**src/rtl/riscv_pkg.sv**
```systemverilog
// Shared RISC-V front-end definitions: fetch FSM states, the NOP encoding,
// the default reset vector, base opcodes and a word-alignment helper.
package riscv_pkg;

  typedef enum logic [1:0] {
    IDLE = 2'b00,
    REQ  = 2'b01,
    WAIT = 2'b10,
    HOLD = 2'b11
  } fetch_state_t;

  localparam logic [31:0] NOP_INSTR        = 32'h0000_0013;  // addi x0, x0, 0
  localparam logic [31:0] DEFAULT_RESET_PC = 32'h0000_0000;

  localparam logic [6:0] OPC_LOAD   = 7'h03;
  localparam logic [6:0] OPC_OP_IMM = 7'h13;
  localparam logic [6:0] OPC_AUIPC  = 7'h17;
  localparam logic [6:0] OPC_STORE  = 7'h23;
  localparam logic [6:0] OPC_OP     = 7'h33;
  localparam logic [6:0] OPC_LUI    = 7'h37;
  localparam logic [6:0] OPC_BRANCH = 7'h63;
  localparam logic [6:0] OPC_JALR   = 7'h67;
  localparam logic [6:0] OPC_JAL    = 7'h6F;
  localparam logic [6:0] OPC_SYSTEM = 7'h73;

  // Force an address onto a 4-byte boundary.
  function automatic logic [31:0] align_word(input logic [31:0] addr);
    return addr & 32'hFFFF_FFFC;
  endfunction

endpackage

```
**src/rtl/fetch_buffer.sv**
```systemverilog
// Fetch output register: holds one instruction, its address and address+4
// for decode, with a valid/ready handshake and a flush on redirect.
module fetch_buffer
  import riscv_pkg::*;
#(
  parameter logic [31:0] RESET_PC = DEFAULT_RESET_PC
) (
  input  logic        clk,
  input  logic        rst_n,
  input  logic        load,
  input  logic [31:0] load_instr,
  input  logic [31:0] load_pc,
  input  logic        flush,
  input  logic        ready,
  output logic        valid,
  output logic [31:0] instr,
  output logic [31:0] instr_pc,
  output logic [31:0] pc_plus_4,
  output logic [6:0]  op,
  output logic [2:0]  funct_3,
  output logic        funct_7_5,
  output logic        fire
);

  logic        valid_r;
  logic [31:0] instr_r;
  logic [31:0] instr_pc_r;
  logic [31:0] pc_plus_4_r;
  logic        fire_s;

  assign fire_s = valid_r & ready;

  // Capture a returned word, keep it stable until consumed, drop it on redirect.
  always_ff @(posedge clk or negedge rst_n) begin
    if (!rst_n) begin
      valid_r     <= 1'b0;
      instr_r     <= NOP_INSTR;
      instr_pc_r  <= RESET_PC;
      pc_plus_4_r <= RESET_PC + 32'd4;
    end else if (load) begin
      valid_r     <= 1'b1;
      instr_r     <= load_instr;
      instr_pc_r  <= load_pc;
      pc_plus_4_r <= load_pc + 32'd4;
    end else if (flush || fire_s) begin
      valid_r     <= 1'b0;
    end
  end

  assign valid     = valid_r;
  assign instr     = instr_r;
  assign instr_pc  = instr_pc_r;
  assign pc_plus_4 = pc_plus_4_r;
  assign op        = instr_r[6:0];
  assign funct_3   = instr_r[14:12];
  assign funct_7_5 = instr_r[30];
  assign fire      = fire_s;

endmodule

```
**src/rtl/fetch_unit.sv**
```systemverilog
// Instruction fetch unit: PC register and IDLE/REQ/WAIT/HOLD fetch FSM with a
// single outstanding memory request and redirect handling.
// Optional build macro FETCH_STATS_EN adds the FETCH_COUNT accepted-instruction counter.
module fetch_unit
  import riscv_pkg::*;
#(
  parameter logic [31:0] RESET_PC = DEFAULT_RESET_PC
) (
  input  logic        CLK,
  input  logic        RESET_N,
  output logic        IMEM_REQ,
  output logic [31:0] IMEM_ADDR,
  input  logic        IMEM_GNT,
  input  logic        IMEM_RVALID,
  input  logic [31:0] IMEM_RDATA,
  input  logic        PC_SRC,
  input  logic [31:0] PC_TARGET,
`ifdef FETCH_STATS_EN
  output logic [31:0] FETCH_COUNT,
`endif
  output logic        INSTR_VALID,
  input  logic        INSTR_READY,
  output logic [31:0] INSTR,
  output logic [31:0] INSTR_PC,
  output logic [31:0] PC_PLUS_4,
  output logic [6:0]  OP,
  output logic [2:0]  FUNCT_3,
  output logic        FUNCT_7_5
);

  fetch_state_t state_r, next_state_s;
  logic [31:0]  pc_r, next_pc_s;
  logic [31:0]  req_pc_r;
  logic         drop_r, next_drop_s;
  logic         imem_req_r;
  logic         load_s;
  logic         fire_s;

  // State, PC, drop flag, in-flight address and registered request strobe.
  always_ff @(posedge CLK or negedge RESET_N) begin
    if (!RESET_N) begin
      state_r    <= IDLE;
      pc_r       <= RESET_PC;
      drop_r     <= 1'b0;
      req_pc_r   <= RESET_PC;
      imem_req_r <= 1'b0;
    end else begin
      state_r    <= next_state_s;
      pc_r       <= next_pc_s;
      drop_r     <= next_drop_s;
      imem_req_r <= (next_state_s == REQ);
      if (state_r == REQ && IMEM_GNT) begin
        req_pc_r <= pc_r;
      end
    end
  end

  // Next-state logic; a redirect while a request is in flight marks its response stale.
  always_comb begin
    next_state_s = state_r;
    next_drop_s  = drop_r;
    load_s       = 1'b0;
    case (state_r)
      IDLE: begin
        next_state_s = REQ;
      end
      REQ: begin
        if (IMEM_GNT) begin
          next_state_s = WAIT;
          next_drop_s  = PC_SRC;
        end else begin
          next_state_s = REQ;
        end
      end
      WAIT: begin
        if (IMEM_RVALID) begin
          if (drop_r || PC_SRC) begin
            next_drop_s  = 1'b0;
            next_state_s = REQ;
          end else begin
            load_s       = 1'b1;
            next_state_s = HOLD;
          end
        end else if (PC_SRC) begin
          next_drop_s  = 1'b1;
        end else begin
          next_state_s = WAIT;
        end
      end
      HOLD: begin
        if (PC_SRC || fire_s) begin
          next_state_s = REQ;
        end else begin
          next_state_s = HOLD;
        end
      end
      default: begin
        next_state_s = IDLE;
        next_drop_s  = 1'b0;
      end
    endcase
  end

  // Next PC: redirect wins over the sequential increment taken on grant.
  always_comb begin
    next_pc_s = pc_r;
    if (PC_SRC) begin
      next_pc_s = align_word(PC_TARGET);
    end else if (state_r == REQ && IMEM_GNT) begin
      next_pc_s = pc_r + 32'd4;
    end else begin
      next_pc_s = pc_r;
    end
  end

  assign IMEM_REQ  = imem_req_r;
  assign IMEM_ADDR = pc_r;

  fetch_buffer #(.RESET_PC(RESET_PC)) u_buffer (
    .clk        (CLK),
    .rst_n      (RESET_N),
    .load       (load_s),
    .load_instr (IMEM_RDATA),
    .load_pc    (req_pc_r),
    .flush      (PC_SRC),
    .ready      (INSTR_READY),
    .valid      (INSTR_VALID),
    .instr      (INSTR),
    .instr_pc   (INSTR_PC),
    .pc_plus_4  (PC_PLUS_4),
    .op         (OP),
    .funct_3    (FUNCT_3),
    .funct_7_5  (FUNCT_7_5),
    .fire       (fire_s)
  );

`ifdef FETCH_STATS_EN
  logic [31:0] fetch_count_r;

  // Count instructions accepted by decode; wraps modulo 2^32.
  always_ff @(posedge CLK or negedge RESET_N) begin
    if (!RESET_N) begin
      fetch_count_r <= 32'd0;
    end else if (fire_s) begin
      fetch_count_r <= fetch_count_r + 32'd1;
    end
  end

  assign FETCH_COUNT = fetch_count_r;
`endif

endmodule

```
**config.mk**
```make
export PLATFORM = ihp-sg13g2
export DESIGN_NAME = fetch_unit
export DESIGN_NICKNAME = d
export VERILOG_FILES = /design/src/rtl/riscv_pkg.sv /design/src/rtl/fetch_buffer.sv /design/src/rtl/fetch_unit.sv
export SDC_FILE = /design/constraint.sdc
export NUM_CORES = 1
export LEC_CHECK = 0
export ABC_AREA = 1
export BUFFER_PORTS_ARGS = -buffer_cell sg13g2_buf_4
export CAP_MARGIN = 20
export CORE_ASPECT_RATIO = 1.75
export CORE_MARGIN = 22
export CORE_UTILIZATION = 56
export CTS_BUF_LIST = sg13g2_buf_4
export DETAILED_ROUTE_END_ITERATION = 16
export GPL_ROUTABILITY_DRIVEN = 0
export GPL_TIMING_DRIVEN = 0
export PLACE_DENSITY = 0.87
export SLEW_MARGIN = 0
export SYNTH_ARGS = -nofsm -noshare
export SYNTH_HDL_FRONTEND = slang
export SYNTH_SLANG_ARGS = --single-unit
```
**constraint.sdc**
```tcl
create_clock -name CLK -period 4.8 [get_ports CLK]
set_input_delay 0.72 -clock CLK [delete_from_list [all_inputs] [get_ports CLK]]
set_output_delay 0.72 -clock CLK [all_outputs]
set_load 0.02 [all_outputs]
```
==> metrics, run 1 <==
Synth Register Bits 157; violation count after the first detailed-routing iteration 324; final wirelength 31600 µm; fill count 940; Die Ht 243 µm; CP required 5050 ps; Synth top area share 61.0%; Max-slew headroom 87.5%; pin count of the biggest net entering global routing 17; startpoint types flop; min-delay src u_buffer.instr_pc[21]; critical path type reg -> reg; Crit path arrival time 3470 ps; n_diodes 0; Setup-failing EPs final 0; P&R area growth vs syn 32.5%; area occupied by multi-input gates 4140 µm²; cell area after synthesis 12600 µm²; worst min path class reg -> reg; CTS Buffer Depth 3; hold depth 2; Initial Util 56.6%; status finished with violations; Switching Share 27.1%; die area 38200 µm²; detailed-router iteration count before antenna repair 4; root buffer cell buf_4; FMAX 311 MHz; Tapcell Cnt 0; register area share after synthesis 61.0%; Residual DRC 0; Reg power frac 56.0%; setup TNS 0 ps; total internal power 3.49 mW; vias per cell 5.98; Max Cap Viol 0; cts bufs inserted 49; CTS tree built; Overflow after GRT 0; Clock Power Share 14.7%; H-tree depth 5; PortBufs 201; Synth area leader dfrbpq_1; R2R setup slack 1580 ps; r2r worst-path depth 13; clk slew on worst S/H paths 40 ps; hold endpoint u_buffer.instr_pc[21]; Worst Path Max Fanout 5; Post-CTS Hold Buffers 0; failing checks fanout limit; placed instance area 16000 µm²; core area 22300 µm²; leading post-synthesis cells by cell area dfrbpq_1 61%, o21ai_1 6.6%, nand2_1 6.3%; Final Critical Period 3220 ps; pwr/cell area 286 nW/µm²; DR WL/cell 31.1 µm; RR Startpoint req_pc_r[2]; FF+latch area 7690 µm²; clock sinks 157; Syn Area/Cell 18.0 µm²; Ys Warns 1; post-route antenna net violation count 0; Layout Skew 11.8 ps; max-fanout violation count 1; final hold violation count 0; peak supply drop 0.00253 V; first-pass GRT wire length 46700 µm; Max Slew Vio Count 0; Syn Inst Count 699; Final nets 1084; setup bufs post-CTS 0; initial antenna violation count 0; Skew-Pair Late Insertion Delay 390 ps; CTS resizes 0; vias in the first global route 6154; RR Endpoint u_buffer.pc_plus_4[31]; Final period util 67.0%; sw power 1.30 mW; GRT Util Overall 11.3%; Static Leak 480 nW; post-DP HPWL 25000 µm; power share of the combinational group 29.2%; fraction of layout cells with a size suffix above 1 25.6%; Rows 52; via count 6072; num ports 211; RSZ-0062 raised after global routing no; CP Capture Type flop; final instance area 16700 µm²; chip width 157 µm; Slew @ Worst Pin 314 ps; Distinct cells, synth 22
-- power by group through the flow --
stage                     Combinational (mW)  Clock, mW  Sequential, mW
final                                   1.40      0.705            2.68
after CTS                               1.41      0.706            2.68
after floorplan                        0.476          0            2.84
after global routing                    1.51      0.761            2.72
after global placement                  1.34          0            2.68
after detailed placement                1.40          0            2.69
-- per-layer routing --
metal	share of wire, %	wire (µm)	vias to the layer above	global-route usage, %
Metal2	55	17500	2836	31.5
Metal1	-	-	3071	-
Metal4	3.7	1170	0	0.204
Metal5	0	0	-	0
Metal3	41	12900	165	15.5
-- Yosys cell counts --
master      n
dfrbpq_1  157
buf_1      50
nand3_1    28
xnor2_1    24
o21ai_1    92
buf_4       1
nand2_1   110
nor3_1      5
or2_1       1
nor3_2      8
a21oi_1    26
nand2b_1    8
a22oi_1    27
tielo       1
xor2_1      1
nand4_1    10
mux2_1     38
inv_1      72
and2_1      1
nor2_1     36
nor2_2      1
a21o_1      2
-- through the flow --
step,utilization (%),setup slack [ps],cells,hold slack (ps),total power [mW]
5_1_grt,75.1,1240,1015,312,5.00
2_1_floorplan,-,2270,704,268,3.31
3_3_place_gp,69.9,1730,905,278,4.02
4_1_cts,75.1,1640,1015,295,4.80
3_5_place_dp,71.8,1670,963,282,4.09
6_report,75.1,1580,1015,292,4.78
-- worst max-delay path: stages, from the launching register on --
cell and delay (ps):
dfrbpq_1 250, nand3_1 200, nor3_2 180, nand4_1 230, nor3_1 220, nand4_1 280
nor3_1 230, nand4_1 320, nor3_2 210, nand4_1 280, nor3_2 250, nand2_1 160
xor2_1 160, o21ai_1 120
-- how the worst max path moves through the flow --
| stage | start | to | depth (start not counted) |
|---|---|---|---|
| 6_report | req_pc_r[2] | u_buffer.pc_plus_4[31] | 13 |
| 4_1_cts | req_pc_r[2] | u_buffer.pc_plus_4[31] | 13 |
| 5_1_grt | IMEM_ADDR[2] | IMEM_ADDR[30] | 14 |
| 3_5_place_dp | req_pc_r[2] | u_buffer.pc_plus_4[31] | 13 |
| 3_3_place_gp | req_pc_r[2] | u_buffer.pc_plus_4[31] | 13 |
| 2_1_floorplan | IMEM_ADDR[2] | IMEM_ADDR[31] | 14 |
-- layout make-up --
cell class / instances / share of cell area, %
Clock inverter: 3 / 0.0977
Tie cell: 6 / 0.261
Clock buffer: 49 / 4.26
Buffer: 51 / 2.26
Multi-Input combinational cell: 418 / 24.8
Inverter: 72 / 2.35
Sequential cell: 157 / 46.0
Timing Repair Buffer: 259 / 20.0
-- layout by cell type, fill, tap and decap left out --
| cell | instances |
|---|---|
| nor3_1 | 5 |
| buf_1 | 108 |
| o21ai_1 | 92 |
| a21oi_1 | 26 |
| buf_4 | 251 |
| nor2_1 | 36 |
| nand3_1 | 28 |
| nor2_2 | 1 |
| nor3_2 | 8 |
| nand4_1 | 10 |
| tielo | 6 |
| xnor2_1 | 24 |
| or2_1 | 1 |
| a21o_1 | 2 |
| nand2_1 | 110 |
| xor2_1 | 1 |
| and2_1 | 1 |
| nand2b_1 | 8 |
| inv_1 | 75 |
| mux2_1 | 38 |
| a22oi_1 | 27 |
| dfrbpq_1 | 157 |
-- registers in the layout, summed over array words and instances, names as in the netlist --
register            cells
drop_r                  1
IMEM_REQ                1
u_buffer.pc_plus_4     30
u_buffer.instr         32
u_buffer.instr_pc      30
state_r                 2
req_pc_r               30
IMEM_ADDR              30
u_buffer.valid          1
-- logic make-up after synthesis --
logic type | Yosys count | synth area share [%]
simple gates | 208 | 13.5
flops | 157 | 61.0
mux | 38 | 5.47
buf+inv | 123 | 6.10
compound gates | 147 | 11.0
other cells | 1 | 0.0576
xor+xnor | 25 | 2.88
Note: power is estimated with default switching activity, not from simulation.
==> run 2, diff against run 1 <==
CORE_UTILIZATION = 49   (was 56)
PLACE_DENSITY = 0.81   (was 0.87)
clock period = 2.6 ns   (was 4.8 ns; I/O delays follow)
==> run 2 against run 1 <==
Net effect: the flow still finishes with violations (fanout limit); sequential cell count is the same; setup slack lost 1400 ps; clock power grew 84%; cell count grew 3.4%; via count grew 0.61%; sequential power grew 84%; critical endpoint unchanged.
==> metrics, run 2 (same netlist as run 1, synthesis figures left out) <==
placed instance area 16000 µm² (about the same); pwr/cell area 518 nW/µm² (+81%); num ports 211 (unchanged); max FFs per register 32 (unchanged); final instance area 17000 µm² (+1.8%); pin count of the biggest net entering global routing 17 (unchanged); fill count 1223 (+30%); setup TNS 0 ps (unchanged); worst min path class in -> reg; Slew @ Worst Pin 278 ps (-35.8 ps); Post-CTS Hold Buffers 0 (unchanged); Max Slew Vio Count 0 (unchanged); detailed-router iteration count before antenna repair 4 (unchanged); dpl cells 964 (+0.10%); P&R area growth vs syn 34.9%; PortBufs 201 (unchanged); vias in the first global route 6204 (+0.81%); Rows 55 (+5.8%); Crit path top cell by count nor3_2; min-delay src IMEM_RDATA[4]; first-pass GRT wire length 46500 µm (-0.51%); Clock Power Share 14.8% (about the same); status finished with violations; max-fanout violation count 1 (unchanged); Initial Util 50.1% (-6.5 points); Metal2 WL 16500 µm (-5.6%); Max-slew headroom 88.9% (+1.4 points); violation count after the first detailed-routing iteration 329 (+1.5%); FMAX 409 MHz (+31%); Max Cap Viol 0 (unchanged); fraction of layout cells with a size suffix above 1 25.7% (+0.099 points); Metal4 WL post-DR 1490 µm (+27%); Layout Skew 13.5 ps (+1.76 ps); die area 42300 µm² (+11%); core area 25100 µm² (+13%); R2R setup slack 150 ps (-1430 ps); final hold violation count 0 (unchanged); Skew-Pair Late Insertion Delay 400 ps (about the same); Setup-failing EPs final 0 (unchanged); RR Startpoint req_pc_r[4]; cts bufs inserted 49 (unchanged); hold endpoint u_buffer.instr[4]; final wirelength 31500 µm (-0.14%); post-route antenna net violation count 0 (unchanged); Buf/Inv on CP 2 (+2); Die Ht 256 µm (+5.7%); n_diodes 0 (unchanged); failing checks fanout limit; most frequent cells in the layout 251 x buf_4, 154 x dfrbpq_1, 139 x buf_1; vias per cell 5.82 (-2.7%); post-DP HPWL 25200 µm (+0.94%); Residual DRC 0 (unchanged); Non-Filler Instances 1050 (+3.4%); Static Leak 627 nW (+31%); routed length on Metal3 13600 µm (+4.8%); r2r worst-path depth 15 (+2); Overflow after GRT 0 (unchanged); startpoint types flop; clk slew on worst S/H paths 40 ps (about the same); CTS tree built; sw power 2.37 mW (+82%); RR Endpoint u_buffer.pc_plus_4[31]; critical path type reg -> reg; GRT Util Overall 10.1% (-1.2 points); Final nets 1119 (+3.2%); Crit path arrival time 2710 ps (-760 ps); peak supply drop 0.00765 V (+200%); crit-path leading delay family simple AND/OR/NAND/NOR gates; FF+latch area 7700 µm² (about the same); Reg power frac 56.0% (about the same); CTS Buffer Depth 3 (unchanged); slowest cell on the critical path dfrbpq_1; Tapcell Cnt 0 (unchanged); H-tree depth 5 (unchanged); Switching Share 26.9% (-0.28 points); Cell Chain, Critical Path nand3_1 > nor3_2 > nand4_1 > nor3_2 > nand4_1 > buf_2 > nor3_2 > nand4_1 > buf_2 > nor3_2 > nand4_1 > nor3_2 > nand2_2 > xor2_1 > o21ai_1; via count 6109 (+0.61%); Final Critical Period 2450 ps (-770 ps); DR WL/cell 30.0 µm (-3.5%); total internal power 6.45 mW (+85%); CP Capture Type flop; root buffer cell buf_4; initial antenna violation count 0 (unchanged); CP required 2870 ps (-2180 ps); clock sinks 157 (unchanged); power share of the combinational group 29.2% (about the same); most common cell after layout, fill and taps aside buf_4; DR top layer Metal5; hold depth 2 (unchanged); Final period util 94.1% (+27 points); area occupied by multi-input gates 4160 µm² (+0.44%); CP peak stage delay 210 ps (-110 ps); chip width 165 µm (+5.0%); Worst Path Max Fanout 5 (unchanged)
[run 2: cell count changes in the layout (fill, tap and decap cells not counted), sizes merged]
cell  before  now
buf      359  394
[run 2: area by class of cell]
type / instances / share of cell area, %
inverters: 72 / 2.30
tie cells: 6 / 0.256
plain buffers: 51 / 2.22
repair buffers: 294 / 21.2
clock inverters: 3 / 0.0960
clock buffers: 49 / 4.18
multi-input cells: 418 / 24.5
flip-flops and latches: 157 / 45.2
[run 2: worst max-delay path by stage]
stage / start / to / slack (ps) / cells past startpoint
floorplan: IMEM_ADDR[2] / IMEM_ADDR[31] / 70 / 14
global placement: req_pc_r[2] / u_buffer.pc_plus_4[31] / -500 / 13
detailed placement: IMEM_ADDR[2] / IMEM_ADDR[30] / -570 / 14
CTS: IMEM_ADDR[2] / IMEM_ADDR[30] / 30 / 16
global route: req_pc_r[4] / u_buffer.pc_plus_4[31] / -80 / 15
finish: req_pc_r[4] / u_buffer.pc_plus_4[31] / 150 / 15
[run 2: timing repair]
item / CTS / global route
pin swaps: 14 / 19
setup endpoints to repair: 16 / 12
setup buffers: 15 / 19
resized for setup: 3 / 3
[run 2: per-stage QoR]
step	utilization (%)	hold WS [ps]	setup slack (ps)	power [mW]
detailed placement	63.6	282	-574	7.55
global route	67.6	98.2	-77.4	9.25
finish	67.6	146	154	8.82
floorplan	-	268	72.0	6.12
global placement	61.9	278	-496	7.43
CTS	67.1	129	32.0	8.85
[run 2: metal layers]
layer | vias to the layer above | GRT usage [%]
Metal1 | 3140 | -
Metal2 | 2814 | 25.9
Metal3 | 153 | 15.1
Metal4 | 2 | 0.530
Metal5 | - | 0
[run 2: power by group through the flow]
stage	Clock (mW)	Combinational, mW	Sequential (mW)
3_3_place_gp	0	2.49	4.94
6_report	1.30	2.58	4.94
4_1_cts	1.31	2.60	4.94
3_5_place_dp	0	2.58	4.97
2_1_floorplan	0	0.879	5.24
5_1_grt	1.42	2.81	5.02
[run 2: worst register-to-register path, stage by stage (launching register included)]
cell and delay (ps):
dfrbpq_1 210, nand3_1 120, nor3_2 170, nand4_1 190, nor3_2 180, nand4_1 130
buf_2 120, nor3_2 120, nand4_1 110, buf_2 110, nor3_2 140, nand4_1 180
nor3_2 200, nand2_2 130, xor2_1 120, o21ai_1 90
